**config.mk**
```make
export PLATFORM = ihp-sg13g2
export DESIGN_NAME = systolic_sequencer
export DESIGN_NICKNAME = d
export VERILOG_FILES = /design/src/rtl/systolic_sequencer.sv
export SDC_FILE = /design/constraint.sdc
export NUM_CORES = 1
export LEC_CHECK = 0
export BUFFER_PORTS_ARGS = -buffer_cell sg13g2_buf_4
export CAP_MARGIN = 20
export CORE_UTILIZATION = 26
export DETAILED_ROUTE_END_ITERATION = 8
export MAX_ROUTING_LAYER = Metal4
export SETUP_SLACK_MARGIN = 0.02
export SLEW_MARGIN = 20
export SYNTH_ARGS = -nofsm -noshare
export SYNTH_HDL_FRONTEND = slang
export SYNTH_SLANG_ARGS = --single-unit
export TNS_END_PERCENT = 10
```
**constraint.sdc**
```tcl
create_clock -name clk -period 1.1 [get_ports clk]
set_clock_uncertainty 0.15 [all_clocks]
set_input_delay 0.11 -clock clk [delete_from_list [all_inputs] [get_ports clk]]
set_output_delay 0.11 -clock clk [all_outputs]
set_load 0.005 [all_outputs]
```
**src/rtl/systolic_sequencer.sv**
```systemverilog
// systolic_sequencer
// Sequences one tile-multiply on an NxN systolic array fed by staggered
// A/B injection FIFOs: load FIFOs and clear accumulators, stream the skewed
// operand wavefront, let the PE pipeline flush, then hand the N result rows
// to a consumer over a valid/ready handshake.
//
// Ports:
//   clk        rising-edge clock
//   rst        asynchronous active-high reset
//   start      single-cycle command, honoured only in IDLE
//   k_len      inner dimension (0 means N, values above N saturate to N)
//   abort      synchronous cancel, highest priority, from any state
//   load       FIFO parallel-load strobe
//   pe_clear   PE accumulator clear
//   read_en    FIFO read/shift enable
//   res_valid  a result row is presented
//   res_ready  consumer accepts the presented row
//   res_row    index of the presented row
//   res_last   high with res_valid on row N-1
//   busy       high in every state except IDLE
//   done       one-cycle completion pulse
module systolic_sequencer #(
  parameter int N      = 32,
  parameter int PE_LAT = 2,
  parameter int KW     = $clog2(N) + 1
) (
  input  logic                 clk,
  input  logic                 rst,
  input  logic                 start,
  input  logic [KW-1:0]        k_len,
  input  logic                 abort,
  output logic                 load,
  output logic                 pe_clear,
  output logic                 read_en,
  output logic                 res_valid,
  input  logic                 res_ready,
  output logic [$clog2(N)-1:0] res_row,
  output logic                 res_last,
  output logic                 busy,
  output logic                 done
);

  localparam int RW = $clog2(N);
  // Shared counter must hold the longest stream (3N-2 cycles) and the flush depth.
  localparam int CW = $clog2(3 * N + PE_LAT);

  typedef enum logic [2:0] {
    IDLE,
    LOAD,
    STREAM,
    FLUSH,
    DRAIN,
    DONE
  } state_t;

  state_t        r_state;
  state_t        w_stateNext;
  logic [CW-1:0] r_cnt;
  logic [CW-1:0] r_ek;
  logic [CW-1:0] w_ek;
  logic [RW-1:0] r_row;
  logic [31:0]   w_kExt;
  logic          w_cntZero;
  logic          w_lastRow;
  logic          w_xfer;

  // Effective inner dimension: zero and oversize requests both mean a full N.
  assign w_kExt    = 32'(k_len);
  assign w_ek      = ((w_kExt == 32'd0) || (w_kExt > 32'(N))) ? CW'(N) : CW'(w_kExt);
  assign w_cntZero = (r_cnt == '0);
  assign w_lastRow = (r_row == RW'(N - 1));
  assign w_xfer    = (r_state == DRAIN) && res_ready;

  always_ff @(posedge clk or posedge rst) begin
    if (rst) begin
      r_state <= IDLE;
    end else begin
      r_state <= w_stateNext;
    end
  end

  // Next-state decode; abort overrides every other transition.
  always_comb begin
    w_stateNext = r_state;
    case (r_state)
      IDLE:    if (start) w_stateNext = LOAD;
      LOAD:    w_stateNext = STREAM;
      STREAM:  if (w_cntZero) w_stateNext = FLUSH;
      FLUSH:   if (w_cntZero) w_stateNext = DRAIN;
      DRAIN:   if (w_xfer && w_lastRow) w_stateNext = DONE;
      DONE:    w_stateNext = IDLE;
      default: w_stateNext = IDLE;
    endcase
    if (abort) begin
      w_stateNext = IDLE;
    end
  end

  // One down-counter serves both STREAM (loaded with S-1 in LOAD, where
  // S = ek + 2(N-1) covers the skewed wavefront) and FLUSH (loaded with
  // PE_LAT-1 on the last stream cycle). The row index advances on each
  // accepted transfer and is cleared again when the last row leaves.
  always_ff @(posedge clk or posedge rst) begin
    if (rst) begin
      r_cnt <= '0;
      r_ek  <= '0;
      r_row <= '0;
    end else if (abort) begin
      r_cnt <= '0;
      r_ek  <= '0;
      r_row <= '0;
    end else begin
      case (r_state)
        IDLE: begin
          r_cnt <= '0;
          r_row <= '0;
          if (start) r_ek <= w_ek;
        end
        LOAD: r_cnt <= r_ek + CW'(2 * N - 3);
        STREAM: begin
          if (w_cntZero) r_cnt <= CW'(PE_LAT - 1);
          else           r_cnt <= r_cnt - 1'b1;
        end
        FLUSH: begin
          if (!w_cntZero) r_cnt <= r_cnt - 1'b1;
        end
        DRAIN: begin
          if (w_xfer) begin
            if (w_lastRow) r_row <= '0;
            else           r_row <= r_row + 1'b1;
          end
        end
        default: begin
          r_cnt <= '0;
          r_row <= '0;
        end
      endcase
    end
  end

  // Moore output decode from registered state and row counter only.
  always_comb begin
    load      = 1'b0;
    pe_clear  = 1'b0;
    read_en   = 1'b0;
    res_valid = 1'b0;
    res_last  = 1'b0;
    done      = 1'b0;
    busy      = (r_state != IDLE);
    res_row   = r_row;
    case (r_state)
      LOAD: begin
        load     = 1'b1;
        pe_clear = 1'b1;
      end
      STREAM: read_en = 1'b1;
      DRAIN: begin
        res_valid = 1'b1;
        res_last  = w_lastRow;
      end
      DONE:    done = 1'b1;
      default: ;
    endcase
  end

endmodule

```
# --- Word-level counts from Yosys, hierarchy flattened ---
# Index checks and enable logic that the tools add are counted.
op_classes:
  addsub: 3
  mul: 0
  div: 0
  order_cmp: 1
  eq_ne: 14
  n_shift: 0
  muxes: 23
  n_bitwise: 0
  reduce_logical: 14
ops:
  columns: ["cell", "n"]
  rows:
  - ["$mux W7", 6]
  - ["$logic_not A32 Y1", 1]
  - ["$pmux W7 S4", 1]
  - ["$mux W3", 5]
  - ["$mux W5", 3]
  - ["$ne A3 B3 Y1 const B", 5]
  - ["$pmux W3 S5", 1]
  - ["$pmux W5 S2", 1]
  - ["$add A7 B6 Y7 const B", 1]
  - ["$logic_not A7 Y1", 1]
  - ["$sub A7 B1 Y7 const B", 1]
  - ["$eq A3 B2 Y1 const B", 2]
  - ["$eq A3 B3 Y1 const B", 2]
  - ["$gt A6 B6 Y1 const B", 1]
  - ["$mux W6", 1]
  - ["$reduce_and A2 Y1", 3]
  - ["$add A5 B1 Y5 const B", 1]
  - ["$eq A5 B5 Y1 const B", 1]
  - ["$mux W1", 5]
  - ["$reduce_and A4 Y1", 1]
  - ["$reduce_bool A2 Y1", 2]
  - ["$eq A3 B1 Y1 const B", 1]
  - ["$logic_not A3 Y1", 1]
  - ["$ne A3 B2 Y1 const B", 1]
  - ["other kinds (6)", 7]
word_totals:
  ff_bits: 22
  latchBits: 0
  ram_bits: 0
  romBits: 0
  input_bits: 11
  output_inout_bits: 12
  wordCells: 59
  mem_count: 0

# --- Depth between registers and ports, before layout ---
# Gate-level depths: netlist of the first run.
logic_depth:
  ltp_word: 6
  mapped_depth: 7
  ltp_nobuf: 5

# --- Worst setup path after synthesis of the first run ---
# Ideal clock, no wire load.
synth_path:
  kind: "reg2reg"
  startpoint: "reg r_cnt[0]"
  endpoint: "reg r_cnt[0]"
  t_arrival_ps: 936
  required_time_ps: 825
  slack_ps: -112
  path_stages_with_launch: 6
  n_path_buf: 0
  cell_sequence: "dfrbpq_1 -> nor4_2 -> nand4_1 -> nand2_2 -> or3_1 -> a21oi_2"
synth_between:
  elab_chain_cells: 4
synth_rtl:
  columns: ["element", "line_no", "source"]
  rows:
  - ["from (decl)", "58", "logic [CW-1:0] r_cnt;"]
  - ["from (signal assigned)", "119", "LOAD: r_cnt <= r_ek + CW'(2 * N - 3);"]
  - ["from (signal assigned)", "121", "if (w_cntZero) r_cnt <= CW'(PE_LAT - 1);"]
  - ["from (signal assigned)", "122", "else r_cnt <= r_cnt - 1'b1;"]
  - ["$sub A7 B1 Y7 / $logic_not A7 Y1 (equally long branches)", "122, 125, 70", null]
  - ["$mux W7, on equally long branches", "125, 121", null]
  - ["$pmux W7 S4", "113", "case (r_state)"]
  - ["$mux W7", "108", "end else if (abort) begin"]
# Parallel ways exist; a longest one is shown, timed or not. The select of a mux whose other input is x is not followed.
# A chain may end at the register's enable or synchronous reset.

# --- Worst setup path after layout of the first run ---
layout_path:
  startpoint: "reg r_cnt[1]"
  endpoint: "reg r_cnt[1]"
# Same word-level chain as after synthesis.

==> flow_metrics.tcl, run 1 <==
set metrics [dict create \
    outcome "finished with violations" \
    failed_checks "negative setup slack" \
    cpPeakStageDelay_ns 0.20 \
    layout_min_cycle_time_ns 1.18 \
    finalHoldViolations 0 \
    wl_metal2_mm 2.94 \
    synthSimpleGateAreaFrac_pct 31.4 \
    n_fill_cell 610 \
    clock_sinks 21 \
    fmaxAchievable_mhz 851 \
    rrSetupSlack_ns -0.08 \
    overflow 0 \
    clockRootBuffer "buf_4" \
    area_growth_pct 41.1 \
    routed_via_density 5.85 \
    seq_area_sq_um 1040 \
    layout_setup_ws_ns -0.0756 \
    max_slew.worst_pin.slew_ns 0.210 \
    p_clk_share_pct 11.4 \
    vias 1462 \
    pin_count 23 \
    hpwl_mm 4.03 \
    drive_above_1_share_pct 29.2 \
    power_frac_comb_pct 45.9 \
    io_buffers 22 \
    seqPwrFrac_pct 42.7 \
    syn_avg_cell_area_sq_um 14.3 \
    setup_viol 10 \
    cts_buffers 5 \
    synth-compound-area-share_pct 17.1 \
    nets 260 \
    rr_startpoint "r_cnt[1]" \
    wire_per_inst_um 21.8 \
    maxCapViolCount 0 \
    grt_pass1_wl_mm 8.78 \
    tap_cells 0 \
    holdPathEnd "res_row[0]" \
    yosysWarningCount 1 \
    multi_input_area_sq_um 1360 \
    routed_wl_mm 5.45 \
    core_area_sq_um 9120 \
    fin_util_pct 37.9 \
    ir_worst_vdd_uv 5910 \
    gp_congestion 0.625 \
    start_kind "flop" \
    sw_frac_of_total_pct 32.1 \
    die_y_um 132 \
    worstSetupEndpointType "flop" \
    synth_top_area_share_pct 42.0 \
    drc 0 \
    final-instance-count-excl-fill 250 \
    start_util_pct 26.9 \
    total_power_uw 3140 \
    die_w_um 132 \
    timing.slew.headroom_pct 91.6 \
    dp_cells 228 \
    route.metal4.wl_um 162 \
    ys_seq_area_share_pct 42.0 \
    setup.worst_path.start "r_cnt[1]" \
    crit_chain "nor4_2, buf_2, buf_1, nand2_1, a22oi_1, or2_1, a21oi_2" \
    arrival_ns 1.10 \
    critical-path-top-delay-family "simple AND/OR/NAND/NOR gates" \
    synth_area_leaders "dfrbpq_1 42%, a21oi_1 6.7%, o21ai_1 5.6%, nand3b_1 5.2%, nor3_1 4.4%" \
    fanout_violations 0 \
    clock_latency_ns 0.19 \
    htree_levels 2 \
    period_share_pct 107 \
    p_switching_uw 1010 \
    worstSetupPathType "flop to flop" \
    row_count 25 \
    dr_wl_metal3_mm 2.35 \
    synth_top_area_cell "dfrbpq_1" \
    grtUsageTotal_pct 6.15 \
    grt_pass1_vias 1490 \
    clk_pin_slew_ns 0.04 \
    synth_comb_area_leader "simple AND/OR/NAND/NOR gates" \
    cp.buffers_inverters 2 \
    syn_nets 182 \
    ys_seq_elements 21 \
    intPower_uw 2130 \
    synth_cell_type_count 28 \
    p_leak_uw 0.369 \
    cts_buffer_depth 2 \
    r2r_cells 7 \
    whs_path_depth 4 \
    drt_iter0_markers 104 \
    tritoncts "built" \
    worst_r2r_endpoint "r_cnt[1]" \
    crit_fanout 3 \
    syn_area_sq_um 2450 \
    die_area_sq_um 17400 \
    yosys.area_share.xor_xnor_pct 2.96 \
    cp.required_ns 1.02 \
    syn_inst 171 \
    worstHoldStart "res_ready" \
    hp-class "input port to flop" \
    drt_pass1_iterations 4 \
    crit_slowest_cell "nor4_2" \
    antenna_found_initial 0 \
    rsz0062_at_grt "true" \
    grt_max_degree 9 \
    finalMaxSlewViolations 0 \
    power_density_nw_per_um2 907 \
    diodes 0 \
    synthMuxAreaShare_pct 0 \
    crit_cells 7 \
    ant_nets 0 \
]
-- registers in the layout, summed over array words and instances (netlist names) --
name and count:
res_row 5, r_state 3, r_cnt 7, r_ek 6
-- through the flow --
stage	setup WS, ns	instance area, sq um	hold WS, ns	TNS, ns
after floorplan	-0.0643	2450	0.0785	-0.339
after global placement	-0.0329	3020	0.137	-0.0716
after detailed placement	-0.0526	3020	0.142	-0.145
after CTS	-0.0423	3350	0.0335	-0.199
after global routing	-0.132	3460	0.0420	-1.38
final	-0.0756	3460	0.0421	-0.434
-- worst max path at each step --
stage | to | slack [ns]
2_1_floorplan | r_cnt[1] | -0.06
3_3_place_gp | r_cnt[6] | -0.03
3_5_place_dp | r_cnt[5] | -0.05
4_1_cts | r_cnt[5] | -0.04
5_1_grt | res_last | -0.13
6_report | r_cnt[1] | -0.08
-- routing by layer --
metal / up-vias / global-route usage (%) / share of wire, %
Metal5: - / - / 0
Metal4: 0 / 0.0542 / 3.0
Metal3: 36 / 6.81 / 43
Metal2: 652 / 11.4 / 54
Metal1: 774 / - / -
-- repair_timing --
item                                    CTS  global route
cloned                                    0             0
endpoints found under the hold margin     7             0
resized for setup                        16            21
setup buffers                             5             1
endpoints found under the setup margin   22            25
pin swaps                                 7            11
hold buffers                              8             0
-- Yosys cell counts --
cell and number:
dfrbpq_1 21, nand2_1 14, nand3b_1 10, a21oi_1 18, and2_1 4, nor4_1 4
nor2_1 12, buf_1 5, nand2b_1 4, nor4_2 1, and3_1 2, xnor2_1 3
a22oi_1 7, xor2_1 2, nand4_1 3, a21oi_2 2, nor2b_1 6, inv_1 11
buf_4 4, inv_2 1, nor3_2 1, o21ai_1 15, or3_1 1, a221oi_1 1
nand2_2 1, nand3_1 4, or2_1 2, nor3_1 12
-- kinds of logic (layout without fill, tap and decap cells) --
| group | after synthesis | count (layout) |
|---|---|---|
| AO/OA/AOI/OAI | 43 | 43 |
| XOR/XNOR | 5 | 5 |
| buffers and inverters | 21 | 100 |
| flip-flops | 21 | 21 |
| AND/OR/NAND/NOR | 81 | 81 |
-- power groups by stage --
stage | Clock [uW] | Sequential, uW | Combinational [uW]
after floorplan | 0 | 1330 | 720
after global placement | 0 | 1330 | 1190
after detailed placement | 0 | 1340 | 1200
after CTS | 374 | 1340 | 1330
after global routing | 405 | 1350 | 1580
final | 358 | 1340 | 1440
-- area by class of cell --
type | count | share of cell area [%]
repair buffers | 80 | 26.1
multi-input cells | 129 | 39.2
inverters | 12 | 2.10
clock buffers | 5 | 2.10
flip-flops and latches | 21 | 30.0
clock inverters | 3 | 0.472
-- worst reg2reg max path: stages, from the launching register on --
cell and delay (ns):
dfrbpq_2 0.19, nor4_2 0.20, buf_2 0.14, buf_1 0.07, nand2_1 0.06, a22oi_1 0.09
or2_1 0.10, a21oi_2 0.05
-- cells in the final DEF, fill, tap and decap left out, types with 4 or more instances in the layout --
cell type and instances:
nor3_2 4, buf_4 29, nand3_1 4, nor4_2 5, nand2_2 5, buf_2 14, nand2b_1 4, dlygate4sd3_1 8
dfrbpq_2 5, a21oi_2 4, nand3b_1 10, dfrbpq_1 16, inv_1 13, a22oi_1 7, nor3_1 9, nor2b_1 6
nand2_1 10, buf_1 31, o21ai_1 15, nor2_1 11, a21oi_1 16
(Power assumes the default switching activity.)
==> run 2, diff against run 1 <==
--- a/config.mk
+++ b/config.mk
@@ -7,9 +7,10 @@
 export LEC_CHECK = 0
 export BUFFER_PORTS_ARGS = -buffer_cell sg13g2_buf_4
 export CAP_MARGIN = 20
-export CORE_UTILIZATION = 26
+export CORE_UTILIZATION = 51
 export DETAILED_ROUTE_END_ITERATION = 8
 export MAX_ROUTING_LAYER = Metal4
+export PLACE_DENSITY = 0.77
 export SETUP_SLACK_MARGIN = 0.02
 export SLEW_MARGIN = 20
 export SYNTH_ARGS = -nofsm -noshare
==> run 2 against run 1 <==
The flow still finishes with violations (negative setup slack). First-iteration DRC count grew 27%. Non-clock buffer count shrank 4. Sequential power is essentially flat. Clock-buffer cell count is the same. Sequential share of layout area grew 0.78 points. Sequential cell count is the same. Cell area shrank 2.5%. Register-to-register slack is essentially flat. Maximum frequency shrank 0.43%. Routed wire length shrank 1.2%. Final cell count shrank 1.6%.
==> flow_metrics.tcl, run 2 (same netlist as run 1, synthesis figures left out) <==
set metrics [dict create \
    max_slew.worst_pin.slew_ns 0.223 \
    tritoncts "built" \
    final_common_cell "buf_1" \
    die_area_sq_um 10900 \
    finalMaxSlewViolations 0 \
    p_clk_share_pct 9.4 \
    die_y_um 104 \
    routed_via_density 5.97 \
    vias 1469 \
    dr_wl_metal3_mm 2.16 \
    seqPwrFrac_pct 44.1 \
    ir_worst_vdd_uv 7640 \
    grt_pass1_vias 1544 \
    layout_setup_ws_ns -0.0807 \
    wl_metal2_mm 2.90 \
    final_cell_mix "29 x buf_1, 21 x buf_4, 19 x buf_2" \
    period_share_pct 107 \
    grt_pass1_wl_mm 9.31 \
    finalInstanceArea_sq_um 3370 \
    cts_buffer_depth 2 \
    failed_checks "negative setup slack" \
    drt_iter0_markers 132 \
    overflow 0 \
    routed_wl_mm 5.38 \
    route.metal4.wl_um 329 \
    fin_tns_setup_ns -0.604 \
    clk_pin_slew_ns 0.08 \
    sw_frac_of_total_pct 32.8 \
    p_switching_uw 986 \
    core_area_sq_um 4410 \
    ant_nets 0 \
    cp.buffers_inverters 1 \
    dpl-instance-area_sq_um 2980 \
    die_w_um 104 \
    cp.required_ns 1.04 \
    hpwl_mm 4.03 \
    crit_chain "nor4_2, buf_2, and2_1, a21oi_1, nor4_1, nand2b_1" \
    wire_per_inst_um 21.9 \
    layout_min_cycle_time_ns 1.18 \
    largest_register "r_cnt" \
    arrival_ns 1.12 \
    start_util_pct 55.6 \
    crit_slowest_cell "dfrbpq_2" \
    fmaxAchievable_mhz 847 \
    drt_pass1_iterations 4 \
    intPower_uw 2020 \
    outcome "finished with violations" \
    rsz0062_at_grt "true" \
    io_buffers 22 \
    maxCapViolCount 0 \
    start_kind "flop" \
    hold_slack_ns 0.0467 \
    tap_cells 0 \
    power_frac_comb_pct 46.5 \
    setup_viol 11 \
    fin_util_pct 76.4 \
    clock_latency_ns 0.21 \
    hp-class "input port to flop" \
    diodes 0 \
    pin_count 23 \
    critical-path-top-delay-family "simple AND/OR/NAND/NOR gates" \
    largest_register_ffs 7 \
    clockRootBuffer "buf_2" \
    timing.slew.headroom_pct 91.1 \
    fanout_violations 0 \
    cpPeakStageDelay_ns 0.20 \
    nets 256 \
    row_count 17 \
    clock_sinks 21 \
    grtUsageTotal_pct 10.9 \
    power_density_nw_per_um2 893 \
    htree_levels 2 \
    drc 0 \
    grt_max_degree 9 \
    gp_congestion 0.682 \
    drive_above_1_share_pct 27.6 \
    antenna_found_initial 0 \
    cts_buffers 5 \
    worstSetupPathType "flop to flop" \
    p_leak_uw 0.0905 \
    finalHoldViolations 0 \
    area_growth_pct 37.5 \
    top_layer "Metal4" \
    crit_fanout 3 \
    worstSetupEndpointType "flop" \
]
==> run 2: cell count changes in the layout (fill, tap and decap cells not counted), sizes merged <==
cell  delta
buf      -4
==> run 2: metrics by stage <==
stage                     setup slack (ns)  total power [uW]  instances
after floorplan                    -0.0643              2050        171
after global routing                -0.179              3230        246
final                              -0.0807              3010        246
after global placement             -0.0346              2470        222
after detailed placement           -0.0930              2520        222
after CTS                          -0.0753              2940        245
==> run 2: worst min-delay path: cells and delay by family <==
family,cells,cell delay [ns]
simple gates,2,0.11
compound gates,1,0.09
buf+inv,1,0.07
==> run 2: repair_timing <==
item,4_1_cts,5_1_grt
hold endpoints to repair,7,0
resized for setup,17,15
setup buffers,7,1
endpoints found under the setup margin,24,28
hold buffers,8,0
pin swaps,8,13
==> run 2: path summary, 6_finish.rpt <==
kind / start / end / slack [ns] / cells after the start
max: r_cnt[1] / r_state[0] / -0.08 / 6
max reg2reg: r_cnt[1] / r_state[0] / -0.08 / 6
max in group asynchronous: rst / r_cnt[1] / 0.49 / 3
min reg2reg: r_ek[4] / r_ek[4] / 0.17 / 2
min in group asynchronous: rst / res_row[1] / 0.08 / 2
min: res_ready / res_row[0] / 0.05 / 4
==> run 2: metal layers <==
| layer | up-vias | GRT usage (%) |
|---|---|---|
| Metal1 | 765 | - |
| Metal2 | 646 | 21.2 |
| Metal3 | 58 | 10.9 |
| Metal4 | 0 | 0.448 |
| Metal5 | - | - |
==> run 2: power by group through the flow <==
stage / combinational [uW] / clock, uW / sequential [uW]
6_report: 1400 / 283 / 1330
4_1_cts: 1330 / 287 / 1320
2_1_floorplan: 720 / 0 / 1330
3_3_place_gp: 1140 / 0 / 1330
5_1_grt: 1560 / 333 / 1340
3_5_place_dp: 1180 / 0 / 1340
==> run 2: area by class of cell <==
| cell class | count | area, sq um |
|---|---|---|
| fill | 194 | 1040 |
| clock inverter | 3 | 16.3 |
| timing repair buffer | 76 | 867 |
| inverter | 12 | 78.0 |
| clock buffer | 5 | 45.4 |
| multi-input combinational | 129 | 1330 |
| sequential | 21 | 1040 |
==> run 3, diff against run 2 <==
--- a/config.mk
+++ b/config.mk
@@ -7,6 +7,7 @@
 export LEC_CHECK = 0
 export BUFFER_PORTS_ARGS = -buffer_cell sg13g2_buf_4
 export CAP_MARGIN = 20
+export CORE_MARGIN = 20
 export CORE_UTILIZATION = 51
 export DETAILED_ROUTE_END_ITERATION = 8
 export MAX_ROUTING_LAYER = Metal4
==> run 3 against run 2 <==
The flow still finishes with violations (negative setup slack). Global-route usage down 1.3 points. Final cell count unchanged. Core utilization up 0.61 points. Clock power about the same. Sequential share of layout area down 0.30 points. Worst hold slack worse by 0.029 ns.
==> flow_metrics.tcl, run 3 (same netlist as run 1, synthesis figures left out) <==
set metrics [dict create \
    dpl_worst_slack_ns -0.0629 \
    final_cell_mix "32 x buf_1, 23 x buf_4, 17 x a21oi_1" \
    layout_min_cycle_time_ns 1.22 \
    max_slew.worst_pin.slew_ns 0.223 \
    drt_pass1_iterations 4 \
    maxCapViolCount 0 \
    setup_viol 11 \
    dp_cells 223 \
    rsz0062_at_grt "true" \
    tap_cells 0 \
    area_growth_pct 39.6 \
    fmaxAchievable_mhz 817 \
    pin_count 23 \
    start_kind "flop" \
    cp-endpoint "r_cnt[5]" \
    worst_r2r_endpoint "r_cnt[5]" \
    nets 256 \
    rr_startpoint "r_cnt[2]" \
    largest_register_ffs 7 \
    grt_pass1_wl_mm 9.42 \
    die_w_um 109 \
    drt_iter0_markers 157 \
    gp_congestion 0.649 \
    failed_checks "negative setup slack" \
    routed_via_density 6.33 \
    htree_levels 2 \
    power_density_nw_per_um2 907 \
    io_buffers 22 \
    setup.worst_path.start "r_cnt[2]" \
    row_count 17 \
    cts_buffer_depth 2 \
    clock_sinks 21 \
    hp-class "input port to async pin" \
    r2r_cells 6 \
    antenna_found_initial 0 \
    largest_register "r_cnt" \
    crit_fanout 3 \
    drc 0 \
    finalInstanceArea_sq_um 3420 \
    clock_latency_ns 0.20 \
    finalHoldViolations 0 \
    overflow 0 \
    ant_nets 0 \
    fanout_violations 0 \
    outcome "finished with violations" \
    die_area_sq_um 12000 \
    hold_slack_ns 0.0182 \
    worstSetupPathType "flop to flop" \
    n_fill_cell 194 \
    vias 1556 \
    tritoncts "built" \
    final_common_cell "buf_1" \
    cts_buffers 5 \
    clockRootBuffer "buf_2" \
    core_area_sq_um 4440 \
    grtUsageTotal_pct 9.52 \
    p_leak_uw 0.0905 \
    layout_setup_ws_ns -0.123 \
    dpl-instance-area_sq_um 3010 \
    die_y_um 109 \
    start_util_pct 55.2 \
    routed_wl_mm 5.97 \
    drive_above_1_share_pct 29.3 \
    rrSetupSlack_ns -0.12 \
    clk_pin_slew_ns 0.08 \
    cp.required_ns 1.01 \
    grt_pass1_vias 1577 \
    timing.slew.headroom_pct 91.1 \
    finalMaxSlewViolations 0 \
    diodes 0 \
    final-instance-count-excl-fill 246 \
    period_share_pct 111 \
    ir_worst_vdd_uv 9170 \
    arrival_ns 1.14 \
    wire_per_inst_um 24.3 \
    worstSetupEndpointType "flop" \
    hpwl_mm 4.18 \
    grt_max_degree 9 \
]
==> run 3: cell count changes in the layout (fill, tap and decap cells not counted), sizes merged <==
cell and change:
buf +1, dlygate4sd3 -1
==> run 3: through the flow <==
stage | total power, uW | util (%) | TNS, ns
2_1_floorplan | 2050 | - | -0.339
3_3_place_gp | 2470 | 67.7 | -0.0281
3_5_place_dp | 2520 | 67.7 | -0.188
4_1_cts | 2940 | 74.9 | -0.397
5_1_grt | 3250 | 77.0 | -1.57
6_report | 3100 | 77.0 | -0.666
==> run 3: how the worst min path moves through the flow <==
stage | slack, ns | depth (start not counted) | startpoint | endpoint
after floorplan | 0.08 | 2 | k_len[0] | r_ek[0]
after global placement | 0.14 | 2 | r_ek[4] | r_ek[4]
after detailed placement | 0.16 | 3 | k_len[0] | r_ek[0]
after CTS | 0.005 | 2 | rst | r_ek[0]
after global routing | 0.003 | 2 | rst | r_ek[0]
final | 0.02 | 2 | rst | r_ek[0]
==> run 3: report_power, final <==
part | internal [uW] | switching, uW
clock | 99.7 | 182
combinational | 715 | 775
sequential | 1250 | 84.0
==> run 3: layout make-up <==
cell class	count	area (sq um)	area share [%]
multi-input combinational	129	1350	39.4
sequential	21	1040	30.5
timing repair buffer	76	894	26.1
inverter	12	74.4	2.17
clock buffer	5	45.4	1.33
clock inverter	3	16.3	0.477
==> run 3: layer usage <==
| metal | wire length [um] | GRT usage, % | vias up |
|---|---|---|---|
| Metal4 | 388 | 0.397 | 0 |
| Metal5 | 0 | - | - |
| Metal2 | 3410 | 18.9 | 709 |
| Metal1 | - | - | 763 |
| Metal3 | 2170 | 9.34 | 84 |
==> run 3: critical path, cell delays in order, from the launching register on <==
cell and delay (ns):
dfrbpq_2 0.21, nor4_2 0.20, buf_2 0.14, nand2_1 0.08
nor3_2 0.09, o21ai_1 0.10, a221oi_1 0.13
==> run 3: timing repair <==
item                       4_1_cts  5_1_grt
setup buffers                    6        2
pin swaps                        6        4
hold buffers                     7        0
hold endpoints to repair         6        0
gates resized for setup         19       18
setup endpoints to repair       22       28
